The PDK used here is ASAP7 with modified .lib files: the timing, capacitance and power values were changed, while the .lef, .gds and wire RC files are unchanged. All results below are for the modified .lib, and differ from what the original PDK gives.

File: src/rtl/inst_sequencer.sv
`default_nettype none
// ============================================================================
// Module      : inst_sequencer
// Description : Issuing side of the run/done handshake. Fetches instructions,
//               issues them one at a time, and stops on halt, end of program
//               or a hung controller.
// Revision    : 1.0 - initial release
// ============================================================================
module inst_sequencer #(
    parameter int          ADDR_W   = 8,
    parameter int          PROG_LEN = 256,
    parameter logic [15:0] HALT_OP  = 16'hFFFF,
    parameter int          TIMEOUT  = 15
) (
    input  logic              clk,
    input  logic              reset_n,
    input  logic              start,
    output logic              imem_rd,
    output logic [ADDR_W-1:0] imem_addr,
    input  logic [15:0]       imem_data,
    output logic [15:0]       d_inst,
    output logic              run,
    input  logic              done,
    output logic              busy,
    output logic              halted,
    output logic              err,
    output logic [15:0]       inst_count
);

    localparam int                  c_WDOG_W    = $clog2(TIMEOUT + 1);
    localparam logic [ADDR_W-1:0]   c_LAST_PC   = ADDR_W'(PROG_LEN - 1);
    localparam logic [c_WDOG_W-1:0] c_WDOG_LIM  = c_WDOG_W'(TIMEOUT);
    localparam logic [15:0]         c_COUNT_MAX = 16'hFFFF;

    typedef enum logic [2:0] {
        S_IDLE     = 3'd0,
        S_FETCH    = 3'd1,
        S_WAIT_MEM = 3'd2,
        S_ISSUE    = 3'd3,
        S_EXEC     = 3'd4,
        S_HALTED   = 3'd5,
        S_ERROR    = 3'd6
    } state_t;

    state_t              r_state;
    state_t              w_state_next;
    logic [ADDR_W-1:0]   r_pc;
    logic [15:0]         r_d_inst;
    logic [c_WDOG_W-1:0] r_wdog;
    logic [c_WDOG_W-1:0] w_wdog_inc;
    logic [15:0]         r_inst_count;
    logic                w_restart;
    logic                w_accept;
    logic                w_latch;

    assign w_wdog_inc = r_wdog + 1'b1;

    always_ff @(posedge clk or negedge reset_n) begin
        if (!reset_n) begin
            r_state <= S_IDLE;
        end else begin
            r_state <= w_state_next;
        end
    end

    // Done takes priority over the watchdog when both land in the same cycle.
    always_comb begin
        w_state_next = r_state;
        w_restart    = 1'b0;
        w_accept     = 1'b0;
        w_latch      = 1'b0;
        case (r_state)
            S_IDLE, S_HALTED, S_ERROR: begin
                if (start) begin
                    w_restart    = 1'b1;
                    w_state_next = S_FETCH;
                end
            end
            S_FETCH: begin
                w_state_next = S_WAIT_MEM;
            end
            S_WAIT_MEM: begin
                if (imem_data == HALT_OP) begin
                    w_state_next = S_HALTED;
                end else begin
                    w_latch      = 1'b1;
                    w_state_next = S_ISSUE;
                end
            end
            S_ISSUE: begin
                w_state_next = S_EXEC;
            end
            S_EXEC: begin
                if (done) begin
                    w_accept     = 1'b1;
                    w_state_next = (r_pc == c_LAST_PC) ? S_HALTED : S_FETCH;
                end else if (w_wdog_inc == c_WDOG_LIM) begin
                    w_state_next = S_ERROR;
                end
            end
            default: begin
                w_state_next = S_IDLE;
            end
        endcase
    end

    always_ff @(posedge clk or negedge reset_n) begin
        if (!reset_n) begin
            r_pc <= '0;
        end else if (w_restart) begin
            r_pc <= '0;
        end else if (w_accept && (r_pc != c_LAST_PC)) begin
            r_pc <= r_pc + 1'b1;
        end
    end

    always_ff @(posedge clk or negedge reset_n) begin
        if (!reset_n) begin
            r_d_inst <= 16'h0000;
        end else if (w_latch) begin
            r_d_inst <= imem_data;
        end
    end

    always_ff @(posedge clk or negedge reset_n) begin
        if (!reset_n) begin
            r_wdog <= '0;
        end else if (r_state == S_ISSUE) begin
            r_wdog <= '0;
        end else if (r_state == S_EXEC) begin
            r_wdog <= w_wdog_inc;
        end
    end

    always_ff @(posedge clk or negedge reset_n) begin
        if (!reset_n) begin
            r_inst_count <= 16'h0000;
        end else if (w_restart) begin
            r_inst_count <= 16'h0000;
        end else if (w_accept && (r_inst_count != c_COUNT_MAX)) begin
            r_inst_count <= r_inst_count + 16'd1;
        end
    end

    assign imem_rd    = (r_state == S_FETCH);
    assign imem_addr  = r_pc;
    assign d_inst     = r_d_inst;
    assign run        = (r_state == S_ISSUE);
    assign busy       = (r_state == S_FETCH) || (r_state == S_WAIT_MEM) ||
                        (r_state == S_ISSUE) || (r_state == S_EXEC);
    assign halted     = (r_state == S_HALTED);
    assign err        = (r_state == S_ERROR);
    assign inst_count = r_inst_count;

endmodule
`default_nettype wire

File: config.mk
export PLATFORM = asap7
export DESIGN_NAME = inst_sequencer
export DESIGN_NICKNAME = d
export VERILOG_FILES = /design/src/rtl/inst_sequencer.sv
export SDC_FILE = /design/constraint.sdc
export NUM_CORES = 1
export LEC_CHECK = 0
export BC_NLDM_LIB_FILES = /design/modified/asap7sc7p5t_AO_RVT_FF_nldm_211120.lib /design/modified/asap7sc7p5t_INVBUF_RVT_FF_nldm_220122.lib /design/modified/asap7sc7p5t_OA_RVT_FF_nldm_211120.lib /design/modified/asap7sc7p5t_SIMPLE_RVT_FF_nldm_211120.lib /design/modified/asap7sc7p5t_SEQ_RVT_FF_nldm_220123.lib
export BUFFER_PORTS_ARGS = -buffer_cell BUFx2_ASAP7_75t_R
export CORE_ASPECT_RATIO = 0.6
export CORE_MARGIN = 1
export CORE_UTILIZATION = 55
export CORNER = BC
export DETAILED_ROUTE_END_ITERATION = 7
export PLACE_DENSITY = 0.81
export SLEW_MARGIN = 20
export SYNTH_ARGS = -nofsm -noshare
export SYNTH_HDL_FRONTEND = slang
export SYNTH_SLANG_ARGS = --single-unit
export TNS_END_PERCENT = 1
File: constraint.sdc
# times in ps, capacitances in fF
create_clock -name clk -period 225 [get_ports clk]
set_input_delay 22.5 -clock clk [delete_from_list [all_inputs] [get_ports clk]]
set_output_delay 22.5 -clock clk [all_outputs]
set_load 2 [all_outputs]
File: asap7_excerpts/config.mk
# Excerpt of asap7/config.mk
# A value set with ?= is a default, which the design's own settings replace.
export DONT_USE_CELLS          = *x1p*_ASAP7* *xp*_ASAP7*
export DONT_USE_CELLS          += SDF* ICG*
export IO_PLACER_H             ?= M4
export IO_PLACER_V             ?= M5
export MIN_ROUTING_LAYER       ?= M2
export MIN_CLK_ROUTING_LAYER   ?= M4
export MAX_ROUTING_LAYER       ?= M7
File: asap7_excerpts/tech.lef
# Excerpt of asap7/lef/asap7_tech_1x_201209.lef
LAYER M1
  TYPE ROUTING ;
  DIRECTION VERTICAL ;
  PITCH 0.036 ;
  WIDTH 0.018 ;
END M1
LAYER M2
  TYPE ROUTING ;
  DIRECTION HORIZONTAL ;
  WIDTH 0.018 ;
  PITCH 0.045 0.036 ;
END M2
LAYER M3
  TYPE ROUTING ;
  DIRECTION VERTICAL ;
  PITCH 0.036 ;
  WIDTH 0.018 ;
END M3
LAYER M4
  TYPE ROUTING ;
  DIRECTION HORIZONTAL ;
  PITCH 0.048 ;
  WIDTH 0.024 ;
END M4
LAYER M5
  TYPE ROUTING ;
  DIRECTION VERTICAL ;
  PITCH 0.048 ;
  WIDTH 0.024 ;
END M5
LAYER M6
  TYPE ROUTING ;
  DIRECTION HORIZONTAL ;
  PITCH 0.064 ;
  WIDTH 0.032 ;
END M6
LAYER M7
  TYPE ROUTING ;
  DIRECTION VERTICAL ;
  PITCH 0.064 ;
  WIDTH 0.032 ;
  TYPE ROUTING ;
  DIRECTION VERTICAL ;
END M7
# Excerpt of asap7/lef/asap7sc7p5t_28_R_1x_220121a.lef
SITE asap7sc7p5t
  CLASS CORE ;
  SIZE 0.054 BY 0.270 ;
END asap7sc7p5t
File: asap7_excerpts/setRC.tcl
# Excerpt of asap7/setRC.tcl
# Resistance in kohm and capacitance in fF, per um of wire. Final timing uses extracted values instead.
set_layer_rc -layer M2 -resistance 4.62311E-02 -capacitance 1.84542E-01
set_layer_rc -layer M3 -resistance 3.63251E-02 -capacitance 1.53955E-01
set_layer_rc -layer M4 -resistance 2.03083E-02 -capacitance 1.89434E-01
set_layer_rc -layer M5 -resistance 1.93005E-02 -capacitance 1.71593E-01
set_layer_rc -layer M6 -resistance 1.18619E-02 -capacitance 1.76146E-01
set_layer_rc -layer M7 -resistance 1.25311E-02 -capacitance 1.47030E-01
set_wire_rc -signal -resistance 3.23151E-02 -capacitance 1.73323E-01
set_wire_rc -clock -resistance 5.13971E-02 -capacitance 1.44549E-01
File: asap7_excerpts/modified/cells.lib
/* modified .lib: these are not the original PDK's values */
/* Excerpt of the modified library that the flow read. It holds, for a selection of cell families,
   the type with the most instances after synthesis (run 1). It also covers part of the worst setup
   path after synthesis (run 1). Delay tables are given for some arcs of that path, cut to the rows
   and columns near its slews and loads. Further tables are examples, with their first few index
   points only. All files have the units and conditions of the first. Other cells, attributes and
   tables are omitted. */
/* /design/modified/asap7sc7p5t_AO_RVT_FF_nldm_211120.lib (modified) */
library (asap7sc7p5t_AO_RVT_FF_nldm_211120) {
  delay_model : table_lookup;
  capacitive_load_unit (1,ff);
  leakage_power_unit : "1pW";
  time_unit : "1ps";
  voltage_unit : "1V";
  input_threshold_pct_fall : 50;
  input_threshold_pct_rise : 50;
  nom_voltage : 0.77;
  output_threshold_pct_fall : 50;
  output_threshold_pct_rise : 50;
  slew_lower_threshold_pct_fall : 10;
  slew_lower_threshold_pct_rise : 10;
  slew_upper_threshold_pct_fall : 90;
  slew_upper_threshold_pct_rise : 90;
  lu_table_template (delay_template_7x7_x1) {
    variable_1 : input_net_transition;
    variable_2 : total_output_net_capacitance;
  }
  cell (AO21x1_ASAP7_75t_R) {
    area : 0.08748;
    leakage_power () {
      value : 64.7919;
    }
    pin (Y) {
      direction : output;
      function : "(A1 * A2) + (B)";
      timing () {
        related_pin : "A1";
        timing_sense : positive_unate;
        timing_type : combinational;
        cell_rise (delay_template_7x7_x1) {
          index_1 ("5, 10, 20");
          index_2 ("0.72, 1.44, 2.88");
          values ( \
            "10.7058, 12.6808, 16.2183", \
            "11.4681, 13.4463, 16.9791", \
            "12.7302, 14.7446, 18.315" \
          );
        }
      }
    }
    pin (A1) {
      direction : input;
      capacitance : 0.663409;
      rise_capacitance : 0.663409;
      fall_capacitance : 0.654409;
    }
    pin (A2) {
      direction : input;
      capacitance : 0.678565;
      rise_capacitance : 0.678565;
      fall_capacitance : 0.678381;
    }
    pin (B) {
      direction : input;
      capacitance : 0.678875;
      rise_capacitance : 0.670695;
      fall_capacitance : 0.678875;
    }
  }
}
/* /design/modified/asap7sc7p5t_INVBUF_RVT_FF_nldm_220122.lib (modified) */
library (asap7sc7p5t_INVBUF_RVT_FF_nldm_211120) {
  lu_table_template (delay_template_7x7_x1) {
    variable_1 : input_net_transition;
    variable_2 : total_output_net_capacitance;
  }
  power_lut_template (power_template_7x7_x1) {
    variable_1 : input_transition_time;
    variable_2 : total_output_net_capacitance;
  }
  cell (BUFx3_ASAP7_75t_R) {
    area : 0.08748;
    leakage_power () {
      value : 130.465;
    }
    pin (Y) {
      direction : output;
      function : "A";
    }
    pin (A) {
      direction : input;
      capacitance : 0.506264;
      rise_capacitance : 0.506157;
      fall_capacitance : 0.506264;
    }
  }
  cell (BUFx6f_ASAP7_75t_R) {
    area : 0.1458;
    pin (Y) {
      direction : output;
      function : "A";
      timing () {
        related_pin : "A";
        timing_sense : positive_unate;
        timing_type : combinational;
        cell_fall (delay_template_7x7_x1) {
          index_1 ("10, 20");
          index_2 ("2.88, 5.76, 11.52");
          values ( \
            "14.167, 15.8831, 18.8097", \
            "17.427, 19.1698, 22.0427" \
          );
        }
      }
    }
    pin (A) {
      direction : input;
      capacitance : 0.973207;
      rise_capacitance : 0.973207;
      fall_capacitance : 0.970623;
    }
  }
  cell (INVx1_ASAP7_75t_R) {
    area : 0.04374;
    leakage_power () {
      value : 52.8382;
    }
    pin (Y) {
      direction : output;
      function : "!A";
      timing () {
        related_pin : "A";
        timing_sense : negative_unate;
        timing_type : combinational;
        cell_rise (delay_template_7x7_x1) {
          index_1 ("5, 10, 20");
          index_2 ("0.72, 1.44, 2.88");
          values ( \
            "6.48656, 8.95298, 13.7826", \
            "8.33247, 11.0532, 15.8611", \
            "10.9448, 14.5588, 20.2536" \
          );
        }
      }
      internal_power () {
        related_pin : "A";
        rise_power (power_template_7x7_x1) {
          index_1 ("5, 10");
          index_2 ("0.72, 1.44, 2.88");
          values ( \
            "0.142064, 0.146313, 0.149799", \
            "0.136783, 0.13934, 0.141928" \
          );
        }
      }
    }
    pin (A) {
      direction : input;
      capacitance : 0.622182;
      rise_capacitance : 0.622147;
      fall_capacitance : 0.622182;
    }
  }
}
/* /design/modified/asap7sc7p5t_OA_RVT_FF_nldm_211120.lib (modified) */
library (asap7sc7p5t_OA_RVT_FF_nldm_211120) {
  lu_table_template (delay_template_7x7_x1) {
    variable_1 : input_net_transition;
    variable_2 : total_output_net_capacitance;
  }
  power_lut_template (power_template_7x7_x1) {
    variable_1 : input_transition_time;
    variable_2 : total_output_net_capacitance;
  }
  cell (OA21x2_ASAP7_75t_R) {
    area : 0.10206;
    leakage_power () {
      value : 152.727;
    }
    pin (Y) {
      direction : output;
      function : "(A1 * B) + (A2 * B)";
      internal_power () {
        related_pin : "B";
        when : "(!A1 * A2)";
        rise_power (power_template_7x7_x1) {
          index_1 ("5, 10, 20");
          index_2 ("1.44, 2.88");
          values ( \
            "0.128238, 0.134173", \
            "0.124753, 0.130294", \
            "0.121944, 0.125909" \
          );
        }
      }
    }
    pin (A1) {
      direction : input;
      capacitance : 0.513236;
      rise_capacitance : 0.5064;
      fall_capacitance : 0.513236;
    }
    pin (A2) {
      direction : input;
      capacitance : 0.538247;
      rise_capacitance : 0.538247;
      fall_capacitance : 0.538189;
    }
    pin (B) {
      direction : input;
      capacitance : 0.528146;
      rise_capacitance : 0.528146;
      fall_capacitance : 0.522279;
    }
  }
  cell (OAI21x1_ASAP7_75t_R) {
    area : 0.11664;
    pin (Y) {
      direction : output;
      function : "(!A1 * !A2) + (!B)";
      timing () {
        related_pin : "A2";
        timing_sense : negative_unate;
        timing_type : combinational;
        cell_rise (delay_template_7x7_x1) {
          index_1 ("10, 20, 40, 80");
          index_2 ("0.72, 1.44");
          values ( \
            "8.97288, 10.9155", \
            "10.8347, 13.0538", \
            "13.535, 16.2447", \
            "17.5719, 20.9285" \
          );
        }
      }
    }
    pin (A1) {
      direction : input;
      capacitance : 1.02854;
      rise_capacitance : 1.02854;
      fall_capacitance : 1.01668;
    }
    pin (A2) {
      direction : input;
      capacitance : 0.895504;
      rise_capacitance : 0.894416;
      fall_capacitance : 0.895504;
    }
    pin (B) {
      direction : input;
      capacitance : 1.14448;
      rise_capacitance : 1.14396;
      fall_capacitance : 1.14448;
    }
  }
}
/* /design/modified/asap7sc7p5t_SIMPLE_RVT_FF_nldm_211120.lib (modified) */
library (asap7sc7p5t_SIMPLE_RVT_FF_nldm_250407) {
  lu_table_template (delay_template_7x7) {
    variable_1 : input_net_transition;
    variable_2 : total_output_net_capacitance;
  }
  cell (AND3x1_ASAP7_75t_R) {
    area : 0.08748;
    cell_leakage_power : 63.1927;
    leakage_power () {
      value : 63.1927;
    }
    pin (Y) {
      direction : output;
      function : "(A * B * C)";
    }
    pin (A) {
      direction : input;
      capacitance : 0.516124;
      rise_capacitance : 0.515413;
      fall_capacitance : 0.516124;
    }
    pin (B) {
      direction : input;
      capacitance : 0.483833;
      rise_capacitance : 0.483833;
      fall_capacitance : 0.475008;
    }
    pin (C) {
      direction : input;
      capacitance : 0.509879;
      rise_capacitance : 0.509879;
      fall_capacitance : 0.500448;
    }
  }
  cell (AND3x2_ASAP7_75t_R) {
    area : 0.10206;
    pin (Y) {
      direction : output;
      function : "(A * B * C)";
      timing () {
        related_pin : "C";
        timing_sense : positive_unate;
        timing_type : combinational;
        cell_rise (delay_template_7x7) {
          index_1 ("10, 20");
          index_2 ("1.44, 2.88");
          values ( \
            "23.4966, 26.6875", \
            "24.8892, 28.0817" \
          );
        }
      }
    }
    pin (A) {
      direction : input;
      capacitance : 0.51676;
      rise_capacitance : 0.516079;
      fall_capacitance : 0.51676;
    }
    pin (B) {
      direction : input;
      capacitance : 0.483745;
      rise_capacitance : 0.483745;
      fall_capacitance : 0.475067;
    }
    pin (C) {
      direction : input;
      capacitance : 0.509959;
      rise_capacitance : 0.509959;
      fall_capacitance : 0.500604;
    }
  }
  cell (NAND2x1_ASAP7_75t_R) {
    area : 0.08748;
    cell_leakage_power : 82.5158;
    leakage_power () {
      value : 82.5158;
    }
    pin (Y) {
      direction : output;
      function : "(!A) + (!B)";
      timing () {
        related_pin : "A";
        timing_sense : negative_unate;
        timing_type : combinational;
        cell_rise (delay_template_7x7) {
          index_1 ("5, 10, 20");
          index_2 ("0.72, 1.44");
          values ( \
            "10.0039, 12.5868", \
            "12.1182, 14.7166", \
            "15.8596, 18.9513" \
          );
        }
      }
    }
    pin (A) {
      direction : input;
      capacitance : 1.00345;
      rise_capacitance : 1.00345;
      fall_capacitance : 0.972138;
    }
    pin (B) {
      direction : input;
      capacitance : 1.00491;
      rise_capacitance : 1.00341;
      fall_capacitance : 1.00491;
    }
  }
  cell (NOR2x1_ASAP7_75t_R) {
    area : 0.08748;
    cell_leakage_power : 43.1205;
    leakage_power () {
      value : 43.1205;
    }
    pin (Y) {
      direction : output;
      function : "(!A * !B)";
      timing () {
        related_pin : "A";
        timing_sense : negative_unate;
        timing_type : combinational;
        cell_rise (delay_template_7x7) {
          index_1 ("5, 10");
          index_2 ("0.72, 1.44");
          values ( \
            "8.71783, 11.145", \
            "10.2837, 12.7884" \
          );
        }
      }
    }
    pin (A) {
      direction : input;
      capacitance : 0.784397;
      rise_capacitance : 0.75798;
      fall_capacitance : 0.784397;
    }
    pin (B) {
      direction : input;
      capacitance : 0.795017;
      rise_capacitance : 0.795017;
      fall_capacitance : 0.793606;
    }
  }
  cell (OR2x2_ASAP7_75t_R) {
    area : 0.08748;
    pin (Y) {
      direction : output;
      function : "(A) + (B)";
      timing () {
        related_pin : "A";
        timing_sense : positive_unate;
        timing_type : combinational;
        cell_fall (delay_template_7x7) {
          index_1 ("5, 10, 20, 40");
          index_2 ("1.44, 2.88, 5.76, 11.52");
          values ( \
            "16.7864, 19.2681, 23.4044, 30.6926", \
            "17.9842, 20.4638, 24.6056, 31.8998", \
            "20.2414, 22.7221, 26.8592, 34.1668", \
            "23.7157, 26.279, 30.5291, 37.915" \
          );
        }
      }
    }
    pin (A) {
      direction : input;
      capacitance : 0.43633;
      rise_capacitance : 0.426748;
      fall_capacitance : 0.43633;
    }
    pin (B) {
      direction : input;
      capacitance : 0.434752;
      rise_capacitance : 0.434752;
      fall_capacitance : 0.434318;
    }
  }
  cell (OR3x1_ASAP7_75t_R) {
    area : 0.08748;
    cell_leakage_power : 95.3768;
    leakage_power () {
      value : 95.3768;
    }
    pin (Y) {
      direction : output;
      function : "(A) + (B) + (C)";
    }
    pin (A) {
      direction : input;
      capacitance : 0.496808;
      rise_capacitance : 0.496808;
      fall_capacitance : 0.495875;
    }
    pin (B) {
      direction : input;
      capacitance : 0.466022;
      rise_capacitance : 0.45711;
      fall_capacitance : 0.466022;
    }
    pin (C) {
      direction : input;
      capacitance : 0.491164;
      rise_capacitance : 0.481204;
      fall_capacitance : 0.491164;
    }
  }
  cell (OR4x2_ASAP7_75t_R) {
    area : 0.11664;
    pin (Y) {
      direction : output;
      function : "(A) + (B) + (C) + (D)";
      timing () {
        related_pin : "A";
        timing_sense : positive_unate;
        timing_type : combinational;
        cell_fall (delay_template_7x7) {
          index_1 ("5, 10, 20");
          index_2 ("2.88, 5.76");
          values ( \
            "31.506, 36.8048", \
            "32.5461, 37.8424", \
            "35.1706, 40.471" \
          );
        }
      }
    }
    pin (A) {
      direction : input;
      capacitance : 0.499284;
      rise_capacitance : 0.499284;
      fall_capacitance : 0.498412;
    }
    pin (B) {
      direction : input;
      capacitance : 0.466617;
      rise_capacitance : 0.457727;
      fall_capacitance : 0.466617;
    }
    pin (C) {
      direction : input;
      capacitance : 0.464879;
      rise_capacitance : 0.45561;
      fall_capacitance : 0.464879;
    }
    pin (D) {
      direction : input;
      capacitance : 0.478583;
      rise_capacitance : 0.46817;
      fall_capacitance : 0.478583;
    }
  }
  cell (OR5x1_ASAP7_75t_R) {
    area : 0.11664;
    pin (Y) {
      direction : output;
      function : "(A) + (B) + (C) + (D) + (E)";
      timing () {
        related_pin : "C";
        timing_sense : positive_unate;
        timing_type : combinational;
        cell_fall (delay_template_7x7) {
          index_1 ("10, 20, 40");
          index_2 ("1.44, 2.88, 5.76");
          values ( \
            "34.1963, 39.3995, 47.9797", \
            "36.0061, 41.2069, 49.7885", \
            "39.3601, 44.5982, 53.2154" \
          );
        }
      }
    }
    pin (A) {
      direction : input;
      capacitance : 0.431178;
      rise_capacitance : 0.431178;
      fall_capacitance : 0.429731;
    }
    pin (B) {
      direction : input;
      capacitance : 0.397083;
      rise_capacitance : 0.388424;
      fall_capacitance : 0.397083;
    }
    pin (C) {
      direction : input;
      capacitance : 0.39556;
      rise_capacitance : 0.386481;
      fall_capacitance : 0.39556;
    }
    pin (D) {
      direction : input;
      capacitance : 0.395869;
      rise_capacitance : 0.386084;
      fall_capacitance : 0.395869;
    }
    pin (E) {
      direction : input;
      capacitance : 0.426853;
      rise_capacitance : 0.416445;
      fall_capacitance : 0.426853;
    }
  }
  cell (TIEHIx1_ASAP7_75t_R) {
    area : 0.04374;
    cell_leakage_power : 0.942682;
    leakage_power () {
      value : 0.942682;
    }
    pin (H) {
      direction : output;
      function : "1";
    }
  }
  cell (XNOR2x1_ASAP7_75t_R) {
    area : 0.17496;
    cell_leakage_power : 197.604;
    leakage_power () {
      value : 197.604;
    }
    pin (Y) {
      direction : output;
      function : "(A * B) + (!A * !B)";
      timing () {
        related_pin : "A";
        timing_sense : non_unate;
        timing_type : combinational;
        cell_rise (delay_template_7x7) {
          index_1 ("5, 10");
          index_2 ("0.72, 1.44");
          values ( \
            "10.0081, 12.6823", \
            "12.1251, 14.7489" \
          );
        }
      }
    }
    pin (A) {
      direction : input;
      capacitance : 1.34498;
      rise_capacitance : 1.30926;
      fall_capacitance : 1.34498;
    }
    pin (B) {
      direction : input;
      capacitance : 1.35939;
      rise_capacitance : 1.34796;
      fall_capacitance : 1.35939;
    }
  }
}
/* /design/modified/asap7sc7p5t_SEQ_RVT_FF_nldm_220123.lib (modified) */
library (asap7sc7p5t_SEQ_RVT_FF_nldm_220123) {
  lu_table_template (delay_template_7x7) {
    variable_1 : input_net_transition;
    variable_2 : total_output_net_capacitance;
  }
  power_lut_template (passive_power_template_7x1) {
    variable_1 : input_transition_time;
  }
  cell (DFFASRHQNx1_ASAP7_75t_R) {
    area : 0.37908;
    leakage_power () {
      value : 278.38;
    }
    pin (QN) {
      direction : output;
      function : "IQN";
      timing () {
        related_pin : "CLK";
        timing_sense : non_unate;
        timing_type : rising_edge;
        cell_fall (delay_template_7x7) {
          index_1 ("5, 10");
          index_2 ("0.72, 1.44, 2.88");
          values ( \
            "28.4875, 31.5437, 36.4701", \
            "29.6826, 32.7428, 37.6697" \
          );
        }
      }
    }
    pin (CLK) {
      direction : input;
      capacitance : 0.362269;
      rise_capacitance : 0.362269;
      fall_capacitance : 0.36213;
      internal_power () {
        when : "(!D * !RESETN * !SETN * !QN)";
        rise_power (passive_power_template_7x1) {
          index_1 ("5, 10, 20");
          values ( \
            "0.23415, 0.230762, 0.22748" \
          );
        }
      }
    }
    pin (D) {
      direction : input;
      capacitance : 0.448869;
      rise_capacitance : 0.448869;
      fall_capacitance : 0.446768;
    }
    pin (RESETN) {
      direction : input;
      capacitance : 0.578094;
      rise_capacitance : 0.578094;
      fall_capacitance : 0.576218;
    }
    pin (SETN) {
      direction : input;
      capacitance : 0.838411;
      rise_capacitance : 0.836719;
      fall_capacitance : 0.838411;
    }
    ff (IQN,IQNN) {
      clear : "!SETN";
      clocked_on : "CLK";
      next_state : "!D";
      preset : "!RESETN";
    }
  }
}
The following results are with the modified .lib, not the original.
# Yosys cells after proc, flatten, opt, wreduce, memory -nomap -nowiden
# Index checks and enable logic that the tools add are counted.
# classes
n_addsub	3
eq_ne	13
muxes	18
reduce_logical	11
# ops
operator	count
2-to-1 mux 16 bit	2
adder 16 x 1 -> 16 bit, second input constant	1
== test 16 bit, second input constant	1
2-to-1 mux 8 bit	2
!= test 16 bit, second input constant	1
2-to-1 mux 3 bit	5
case mux 3 bit (5 select lines)	1
== test 3 bit, second input constant	3
adder 8 x 1 -> 8 bit, second input constant	1
== test 8 bit, second input constant	1
2-to-1 mux 4 bit	2
!= test 8 bit, second input constant	1
== test 3 x 2 -> 1 bit, second input constant	2
2-to-1 mux 1 bit	6
nonzero test 2 bit	3
adder 4 x 1 -> 4 bit, second input constant	1
== test 4 bit, second input constant	1
== test 3 x 1 -> 1 bit, second input constant	1
zero test 3 bit	1
logical OR 1 bit	3
!= test 3 bit, second input constant	1
OR reduction 3 bit	1
logical AND 1 bit	2
!= test 2 bit, second input constant	1
AND reduction 2 bit	1
# word_totals
register_bits	47
in_bits	20
out_inout_bits	45
elab_cells	50

# Longest topological paths before layout
# Gate-level depths: netlist (run 1).
# logic_depth
word_depth	5
ltp_mapped	9
ltp_nobuf	6

# Worst setup path before layout (run 1)
# No wires, ideal clock.
# synth_path
kind	register to register
from	reg r_inst_count[0] (netlist: inst_count[0])
to	reg r_inst_count[13] (netlist: inst_count[13])
setup_time_ps	11.5
arrival_ps	174.2
required_ps	213.5
setup_slack_ps	39.2
path_stages_with_launch	7
path_buffers	1
synth_period_minus_slack_ps	185.8
path_cell_list	DFFASRHQNx1 > BUFx6f > OR4x2 > OR2x2 > OR5x1 > OAI21x1 > AND3x2
# synth_between
elab_chain_cells	3
elab_cells_between_ends	6
cone_classes	add/sub (1); eq/ne (1); mux (2); reduce/logical (2)
# synth_lines
element	line_no	source
start: declaration	51	logic [15:0] r_inst_count;
start signal: assignment	141	r_inst_count <= r_inst_count + 16'd1;
adder 16 x 1 -> 16 bit or != test 16 bit (tied branches)	141, 140	
2-to-1 mux 16 bit or logical AND 1 bit (tied branches)	140	end else if (w_accept && (r_inst_count != c_COUNT_MAX)) begin
2-to-1 mux 16 bit or nonzero test 2 bit (tied branches)	-	
# Several ways; a longest one is shown, not always the timed one. The select of a mux whose other input is x is not followed.
# A chain may end at the register's enable or synchronous reset.

# Worst setup path in the final report (run 1)
# layout_path
from	reg r_state[2]
to	out busy
# layout_between
elab_chain_cells	4
elab_cells_between_ends	7
cone_classes	eq/ne (4); reduce/logical (3)
# layout_lines
element	line_no	source
start: declaration	45	state_t r_state;
start signal: assignment	62	r_state <= w_state_next;
== test 3 x 1 -> 1 bit or == test 3 x 2 -> 1 bit (tied branches)	149	assign busy = (r_state == S_FETCH) || (r_state == S_WAIT_MEM) ||
logical OR 1 bit (2 in a row)	149	
logical OR 1 bit (*)	150	(r_state == S_ISSUE) || (r_state == S_EXEC);
end: declaration	24	output logic busy,
# Mark *: on every way between the ends. The rest lies on a longest branch, timed or not.

# Cells and area after synthesis (run 1), for the excerpt's cell types
# synth_cell_usage
cell	count	total_area_um2
INVx1	54	2.362
DFFASRHQNx1	47	17.817
OA21x2	21	2.143
NAND2x1	20	1.750
AO21x1	13	1.137
OR3x1	13	1.137
OAI21x1	11	1.283
AND3x1	11	0.962
NOR2x1	8	0.700
BUFx3	7	0.612
OR2x2	6	0.525
XNOR2x1	3	0.525
BUFx6f	3	0.437
OR5x1	2	0.233
OR4x2	1	0.117
AND3x2	1	0.102
TIEHIx1	1	0.044
types not in the excerpt (16)	59	6.269
total	281	38.156

# Worst setup path after synthesis (run 1), arc by arc
# No wires, ideal clock.
# synth_launch
kind	register to register
launch_clock_arrival_ps	0.0
# synth_arcs
cell	arc	edges	input_slew_ps	fanout	output_load_fF	arc_delay_ps
DFFASRHQNx1	CLK->QN	rise->fall	0.0	1	0.97	28.4
BUFx6f	A->Y	fall->fall	12.5	6	4.07	15.7
OR4x2	A->Y	fall->fall	7.4	6	3.61	33.3
OR2x2	A->Y	fall->fall	18.0	7	3.24	22.8
OR5x1	C->Y	fall->fall	12.6	4	3.43	41.5
OAI21x1	A2->Y	fall->rise	25.5	1	0.51	10.9
AND3x2	C->Y	rise->rise	12.5	1	0.45	21.6
# synth_path_end
arrival_ps	174.2
required_ps	213.5
setup_slack_ps	39.2

The following results are with the modified .lib, not the original.
==> results.ini, run 1 <==
[detailed_routing]
drc = 0
totalWireLength_um = 722
drtIter0Drc = 74
vias = 2960
vias_per_cell = 6.667
postRouteAntennaNets = 0
wl_per_cell_um = 1.626
drt-pass1-iter-count = 4

[placed_design]
port_buffers = 64
place_inst = 420
hpwl_um = 549.5
gp_congestion = 0.5278

[sta]
holdWs_ps = 4.369
slew_violations = 0
hold_viol = 0
finalSetupViolations = 0
finalCriticalPeriod_ps = 200.9
skew_ps = 2.664
tightest_slew_ps = 127.2
relSlewSlack = 0.6026
rsz0062_at_grt = no
clock.fmax_mhz = 4977
post-route-period-util = 0.8930
setup_tns_ps = 0

[outcome]
status = complete, no violations

[power_and_ir_drop]
p_seq_frac = 0.356
netSwitchingPower_mw = 0.4558
power_frac_clock = 0.138
p_int_mw = 0.5376
p_leak_nw = 26.99
vdd_drop_max_uv = 9542
swShare = 0.4588
p_per_area_nw_per_um2 = 21250
comb_power_share = 0.505

[setup_path]
crit_path_end_kind = output port
r2r_cells = 5
critPathMaxFanout = 10
critPathArrivalTime_ps = 178
critPathLaunchType = flip-flop
worstPathRequired_ps = 203
worst-setup-path-type = flip-flop to output port

[die]
core_sq_um = 66.40
io_pins = 65
initial_utilization = 0.5747
die-width_um = 12.75
die_height_um = 8.451
rows = 23
dieArea_sq_um = 107.8

[clock_tree]
cts_num_sinks = 47
post_cts_resized = 0
numCtsBuffers = 5
path_clk_slew_ps = 17
cts_tree = done
clockBufferDepth = 2
cts_setup_buffers = 0
htreeDepth = 2
worstSkewPairLatency_ps = 42
root_buffer = BUFx4

[synth]
synth_area_sq_um = 38.16
synth_comb_area_leader = simple AND/OR/NAND/NOR gates
ys_ff_latch = 47
async_flop_share = 1.000
synth_xor_xnor_area_share = 0.02216
syn_avg_cell_area_sq_um = 0.1358
synth-simple-area-share = 0.2140
syn_inst = 281
synth_compound_area_frac = 0.1884
synthAdderAreaFrac = 0
synth_warnings = 1
synth_ff_type = DFFASRHQNx1
yosysSeqAreaShare = 0.4669
ys_types = 33

[min_path]
hp-class = input pin to asynchronous set/reset pin

[cells_and_area]
nNetsFinal = 417
layout_common_cells = BUFx2, INVx1, DFFASRHQNx1, TIEHIx1, OA21x2
fin_cells = 444
syn2layout_area_growth_pct = 22.51
antenna_cells = 0
final_common_cell = BUFx2
drive_above_1_share = 0.3367
fin_util = 0.7040

[job]
max_cap_violations = 0

[global_route]
grt_max_degree = 48
grtUsageTotal = 0.08351
grt_pass1_wl_mm = 1.170
grt_pass1_vias = 2583
overflow = 0

## state kept, by name (all words and copies together) (netlist names)
name and count:
d_inst 16, imem_addr 8, inst_count 16, r_state 3, r_wdog 4
## worst max-delay path: stages, from the launching register on
cell and delay [ps]:
DFFASRHQNx1 50, INVx2 28, XNOR2x2 40, BUFx2 17
## cell type report
cell class / count / area, sq um
fillers: 361 / 19.65
flip-flops and latches: 47 / 17.82
multi-input cells: 160 / 16.20
repair buffers: 81 / 5.978
inverters: 55 / 2.420
tie cells: 47 / 2.056
well taps: 46 / 1.341
clock buffers: 8 / 0.9331
## worst paths after layout
path,from,endpoint,slack [ps]
worst max-delay path,r_state[2],busy,24
worst min-delay path,reset_n,d_inst[6],4
worst max register to register,r_state[1],inst_count[15],24
worst min register to register,d_inst[8],d_inst[8],32
max in group asynchronous,reset_n,d_inst[1],192
min in group clk,imem_data[8],d_inst[8],8
## kinds of logic (layout without fill, tap and decap cells)
family | count (synthesis) | after routing
and+or+nand+nor | 88 | 88
AOI/OAI and AO/OA | 67 | 67
DFF | 47 | 47
other | 1 | 47
buffers and inverters | 73 | 144
xor gates and xnor gates | 5 | 5
## power by group through the flow
stage                     logic [mW]  registers [mW]  clock network [mW]
after CTS                      0.504           0.353               0.141
after floorplan                0.438           0.323                   0
final                          0.502           0.354               0.137
after detailed placement       0.498           0.357                   0
after global routing           0.534           0.360               0.147
after global placement         0.494           0.354                   0
## per-stage QoR
stage / worst slack, ps / area [sq um] / power, mW
final: 24.08 / 46.74 / 0.9934
after global routing: 16.01 / 46.74 / 1.042
after CTS: 23.46 / 46.74 / 0.9979
after detailed placement: 28.45 / 44.64 / 0.8552
after global placement: 32.42 / 44.64 / 0.8481
after floorplan: 39.23 / 40.17 / 0.7611
## cells in the mapped netlist (2+ instances only)
| master | count | area share |
|---|---|---|
| AND2x2 | 5 | 0.011 |
| OR3x1 | 13 | 0.030 |
| OA21x2 | 21 | 0.056 |
| INVx1 | 54 | 0.062 |
| BUFx6f | 3 | 0.011 |
| NOR2x1 | 8 | 0.018 |
| AO32x1 | 5 | 0.015 |
| OR4x1 | 11 | 0.029 |
| AND3x1 | 11 | 0.025 |
| XNOR2x2 | 2 | 0.0084 |
| AOI21x1 | 7 | 0.021 |
| BUFx3 | 7 | 0.016 |
| OR2x2 | 6 | 0.014 |
| AND4x1 | 8 | 0.021 |
| OR5x1 | 2 | 0.0061 |
| OAI21x1 | 11 | 0.034 |
| AO21x1 | 13 | 0.030 |
| DFFASRHQNx1 | 47 | 0.47 |
| XNOR2x1 | 3 | 0.014 |
| OA211x2 | 6 | 0.018 |
| NAND2x1 | 20 | 0.046 |
| BUFx2 | 7 | 0.013 |
## timing repair
| action | CTS | global route |
|---|---|---|
| hold endpoints to repair | 16 | 0 |
| hold buffers | 16 | 0 |
| endpoints found under the setup margin | 0 | 0 |
## layer usage
layer	up-vias	wire length [um]	track usage
M7	-	0	0
M5	0	46	0.03764
M6	0	0	0
M4	50	86	0.02579
M3	232	310	0.1426
M1	1109	-	-
M2	1569	278	0.2081
Note: power is estimated with default switching activity, not from simulation.
==> run 2: changes to the inputs <==
Settings changed: PLACE_DENSITY 0.81 to default, PLACE_DENSITY_LB_ADDON from default to 0.2.
The following results are with the modified .lib, not the original.
==> run 2 against run 1 <==
Worst hold slack gained 0.093 ps. Clock-buffer cell count unchanged. Cell area about the same. Sequential power down 2%. Combinational power up 3%. Critical path depth rose by 2. Sequential cell count is the same.
==> results.ini, run 2 (synthesis results as in run 1) <==
[cells_and_area]
fillers = 376  ; +4.2%
layout_common_cells = BUFx2, INVx1, DFFASRHQNx1, TIEHIx1, OA21x2
drive_above_1_share = 0.3383  ; +0.001662
nNetsFinal = 418  ; +0.24%
fin_util = 0.7047  ; about the same
seqCellArea_sq_um = 17.82  ; unchanged
syn2layout_area_growth_pct = 22.62  ; about the same
final_area_sq_um = 46.79  ; about the same
final_common_cell = BUFx2
antenna_cells = 0  ; unchanged
multiInputGateArea_sq_um = 16.20  ; unchanged

[setup_path]
critPathMaxFanout = 9  ; -1
critPathArrivalTime_ps = 234  ; +56 ps
critPathLaunchType = flip-flop
crit_path_end_kind = flip-flop
r2r_cells = 5  ; unchanged
worst-setup-path-type = flip-flop to flip-flop
worstPathRequired_ps = 257  ; +54 ps

[power_and_ir_drop]
p_int_mw = 0.5375  ; about the same
p_per_area_nw_per_um2 = 21400  ; +0.70%
swShare = 0.4631  ; +0.004315
p_seq_frac = 0.347  ; -0.009
vdd_drop_max_uv = 10650  ; +12%
p_leak_nw = 27.02  ; +0.14%
power_frac_clock = 0.139  ; about the same
power_mw = 1.001  ; +0.79%
comb_power_share = 0.515  ; +0.010
netSwitchingPower_mw = 0.4637  ; +1.7%

[global_route]
gr-max-usage-layer = M2
grt_max_degree = 48  ; unchanged
grt_pass1_wl_mm = 1.246  ; +6.5%
use_m2 = 0.2108  ; +0.002631
grtUsageTotal = 0.08967  ; +0.006157
use_m3 = 0.1653  ; +0.02262
grt_pass1_vias = 2698  ; +4.5%
overflow = 0  ; unchanged
gr-usage-m4 = 0.03132  ; +0.005527

[die]
core_sq_um = 66.40  ; unchanged
rows = 23  ; unchanged
initial_utilization = 0.5747  ; unchanged
die-width_um = 12.75  ; unchanged
dieArea_sq_um = 107.8  ; unchanged
die_height_um = 8.451  ; unchanged
io_pins = 65  ; unchanged

[sta]
post-route-period-util = 0.8985  ; +0.005495
hold_viol = 0  ; unchanged
finalSetupViolations = 0  ; unchanged
tightest_slew_ps = 129.2  ; +2.045 ps
finalCriticalPeriod_ps = 202.2  ; +1.236 ps
rsz0062_at_grt = no
holdWs_ps = 4.462  ; +0.09301 ps
slew_violations = 0  ; unchanged
setup_tns_ps = 0  ; unchanged
relSlewSlack = 0.5962  ; -0.006390
skew_ps = 2.439  ; -0.2246 ps
clock.fmax_mhz = 4947  ; -0.61%

[clock_tree]
numCtsBuffers = 5  ; unchanged
htreeDepth = 2  ; unchanged
cts_setup_buffers = 0  ; unchanged
post_cts_resized = 0  ; unchanged
root_buffer = BUFx4
cts_num_sinks = 47  ; unchanged
worstSkewPairLatency_ps = 43  ; about the same
clockBufferDepth = 2  ; unchanged
cts_tree = done
postCtsHoldBufs = 16  ; unchanged
path_clk_slew_ps = 17  ; about the same

[detailed_routing]
totalWireLength_um = 768  ; +6.4%
postRouteAntennaNets = 0  ; unchanged
vias = 2942  ; -0.61%
drt-pass1-iter-count = 4  ; unchanged
vias_per_cell = 6.611  ; -0.83%
drc = 0  ; unchanged
drtIter0Drc = 77  ; +4.1%
wl_per_cell_um = 1.726  ; +6.1%

[outcome]
status = complete, no violations

[placed_design]
gp_congestion = 0.5260  ; -0.34%
port_buffers = 64  ; unchanged
hpwl_um = 564.5  ; +2.7%
postPlaceCellArea_sq_um = 44.73  ; +0.20%

[min_path]
hp-class = input pin to asynchronous set/reset pin

[job]
max_cap_violations = 0  ; unchanged

## run 2: cell count changes in the layout (fill, tap and decap cells not counted), sizes merged
cell	previous run	this run
BUF	89	90
## run 2: power by group through the flow
stage          registers [mW]  clock network [mW]  logic [mW]
2_1_floorplan           0.323                   0       0.438
3_3_place_gp            0.349                   0       0.503
3_5_place_dp            0.352                   0       0.509
4_1_cts                 0.347               0.141       0.518
5_1_grt                 0.354               0.150       0.547
6_report                0.347               0.139       0.515
## run 2: worst max-delay path, cell delays in order (launching register included)
cell and delay, ps:
DFFASRHQNx1 49, NAND2x1 18, OR3x1 41, OR5x1 47, OAI21x1 12, AND3x2 22
## run 2: final timing paths
| path | startpoint | end | slack, ps |
|---|---|---|---|
| setup / recovery | r_state[1] | inst_count[13] | 23 |
| hold / removal | reset_n | d_inst[6] | 4 |
| setup reg to reg | r_state[1] | inst_count[13] | 23 |
| hold reg to reg | d_inst[8] | d_inst[8] | 33 |
| max in group asynchronous | reset_n | d_inst[1] | 194 |
| min in group clk | imem_data[8] | d_inst[8] | 9 |
## run 2: cell type report
| class | count | share of cell area |
|---|---|---|
| Sequential cell | 47 | 0.3808 |
| Multi-Input combinational cell | 160 | 0.3462 |
| Timing Repair Buffer | 82 | 0.1296 |
| Inverter | 55 | 0.05173 |
| Tie cell | 47 | 0.04394 |
| Tap cell | 46 | 0.02867 |
| Clock buffer | 8 | 0.01901 |
## run 2: per-stage QoR
stage          instances  worst slack (ps)
2_1_floorplan        327             39.23
3_3_place_gp         421             31.88
3_5_place_dp         421             28.30
4_1_cts              445             23.35
5_1_grt              445             17.25
6_report             445             22.85
## run 2: routing by layer
layer	wire, um	vias up
M1	-	1113
M2	292	1562
M3	338	215
M4	90	52
M5	47	0
M6	0	0
M7	0	-
==> run 3: changes to the inputs <==
Settings changed: SETUP_SLACK_MARGIN from default to 30.0.
The following results are with the modified .lib, not the original.
==> run 3 against run 2 <==
Die area did not move. Critical path depth did not move. Worst setup slack improved by 4.2 ps. Cell count rose by 0.67%. Global-route usage rose by 0.054 points. Core utilization rose by 0.46 points. Clock skew fell by 0.16 ps. Cell area rose by 0.65%. Routed wire length rose by 0.13%. Non-clock buffer count rose by 3. Combinational power rose by 3%. Fmax rose by 2.1%. Critical endpoint unchanged. Highest routed layer unchanged.
==> results.ini, run 3 (synthesis results as in run 1) <==
[placed_design]
place_inst = 421  ; unchanged
gp_congestion = 0.5260  ; unchanged
port_buffers = 64  ; unchanged
hpwl_um = 564.5  ; unchanged

[setup_path]
regToRegStartpoint = inst_count[0]
reg2reg_to = inst_count[13]
crit_path_end_kind = flip-flop
worst_path_max_delay_cell = DFFASRHQNx1
r2r_slack_ps = 27  ; +4 ps
critPathLaunchType = flip-flop
r2r_cells = 5  ; unchanged
path_delay_family = simple AND/OR/NAND/NOR gates
worstPathRequired_ps = 257  ; about the same
critPathArrivalTime_ps = 230  ; -4 ps
crit_path_max_incr_delay_ps = 44  ; -5 ps
crit_start = inst_count[0]
critPathMaxFanout = 7  ; -2
crit_buf_inv = 0  ; unchanged
crit_path_cell_trace = OR4x2 > OR2x2 > OR5x1 > OAI21x1 > AND3x2
worst-setup-path-type = flip-flop to flip-flop

[detailed_routing]
vias = 2917  ; -0.85%
postRouteAntennaNets = 0  ; unchanged
drtIter0Drc = 87  ; +13%
totalWireLength_um = 769  ; +0.13%
drt-pass1-iter-count = 4  ; unchanged
vias_per_cell = 6.511  ; -1.5%
drc = 0  ; unchanged
wl_per_cell_um = 1.717  ; -0.54%

[die]
rows = 23  ; unchanged
io_pins = 65  ; unchanged
die-width_um = 12.75  ; unchanged
die_height_um = 8.451  ; unchanged
dieArea_sq_um = 107.8  ; unchanged
core_sq_um = 66.40  ; unchanged
initial_utilization = 0.5747  ; unchanged

[power_and_ir_drop]
p_per_area_nw_per_um2 = 21470  ; +0.34%
vdd_drop_max_uv = 10820  ; +1.7%
p_leak_nw = 27.40  ; +1.4%

[sta]
relSlewSlack = 0.6138  ; +0.01760
rsz0062_at_grt = yes
finalCriticalPeriod_ps = 197.9  ; -4.240 ps
setup_tns_ps = 0  ; unchanged
post-route-period-util = 0.8796  ; -0.01884
holdWs_ps = 7.224  ; +2.762 ps
slew_violations = 0  ; unchanged
skew_ps = 2.280  ; -0.1598 ps
hold_viol = 0  ; unchanged
clock.fmax_mhz = 5053  ; +2.1%
tightest_slew_ps = 123.6  ; -5.633 ps
finalSetupViolations = 0  ; unchanged

[min_path]
hp-class = input pin to asynchronous set/reset pin

[cells_and_area]
final_common_cell = BUFx2
fillers = 371  ; -1.3%
nNetsFinal = 421  ; +0.72%
syn2layout_area_growth_pct = 23.42
antenna_cells = 0  ; unchanged
layout_common_cells = BUFx2, INVx1, DFFASRHQNx1, TIEHIx1, OA21x2
fin_util = 0.7093  ; +0.004612
fin_cells = 448  ; +0.67%
drive_above_1_share = 0.3507  ; +0.01240

[clock_tree]
cts_num_sinks = 47  ; unchanged
root_buffer = BUFx4
clockBufferDepth = 2  ; unchanged
numCtsBuffers = 5  ; unchanged
worstSkewPairLatency_ps = 43  ; about the same
htreeDepth = 2  ; unchanged
path_clk_slew_ps = 17  ; about the same
cts_tree = done

[job]
max_cap_violations = 0  ; unchanged

[global_route]
overflow = 0  ; unchanged
grt_max_degree = 48  ; unchanged
grt_pass1_vias = 2720  ; +0.82%
grtUsageTotal = 0.09021  ; +0.0005373
grt_pass1_wl_mm = 1.252  ; +0.48%

[outcome]
status = complete, no violations

## run 3: power breakdown
| group | total (mW) | leakage, nW | internal, mW | switching (mW) |
|---|---|---|---|---|
| Clock | 0.139 | 0.696 | 0.0613 | 0.0778 |
| Combinational | 0.528 | 19.2 | 0.219 | 0.308 |
| Sequential | 0.344 | 7.49 | 0.264 | 0.0803 |
| Total | 1.01 | 27.4 | 0.545 | 0.466 |
## run 3: through the flow
stage               area, sq um  setup slack (ps)  total power [mW]
floorplan                 40.17             39.23            0.7611
global placement          44.73             31.88            0.8521
detailed placement        44.73             28.30            0.8607
finish                    47.09             27.08             1.011
CTS                       47.05             24.13             1.014
global route              47.09             23.03             1.062
## run 3: worst max-delay path by stage
stage                      to  cells past startpoint
2_1_floorplan  inst_count[13]                      6
3_3_place_gp   inst_count[13]                      5
3_5_place_dp   inst_count[15]                      5
4_1_cts                halted                      4
5_1_grt        inst_count[13]                      5
6_report       inst_count[13]                      5
## run 3: repair_timing
action,CTS,global route
hold buffers,16,0
endpoints found under the setup margin,13,16
endpoints found under the hold margin,16,0
setup buffers,3,0
gates resized for setup,0,3
## run 3: layout make-up
class                           count  area, sq um  area share
Timing Repair Buffer               85        6.328      0.1344
Clock buffer                        8       0.8894     0.01889
Tie cell                           47        2.056     0.04365
Sequential cell                    47        17.82      0.3783
Multi-Input combinational cell    160        16.23      0.3446
Tap cell                           46        1.341     0.02848
Inverter                           55        2.435     0.05170
## run 3: layer usage
layer	up-vias	wire [um]	track usage
M1	1118	-	-
M2	1540	293	0.2108
M3	211	339	0.1665
M4	48	88	0.03132
M5	0	48	0.03723
M6	0	0	0
M7	-	0	0
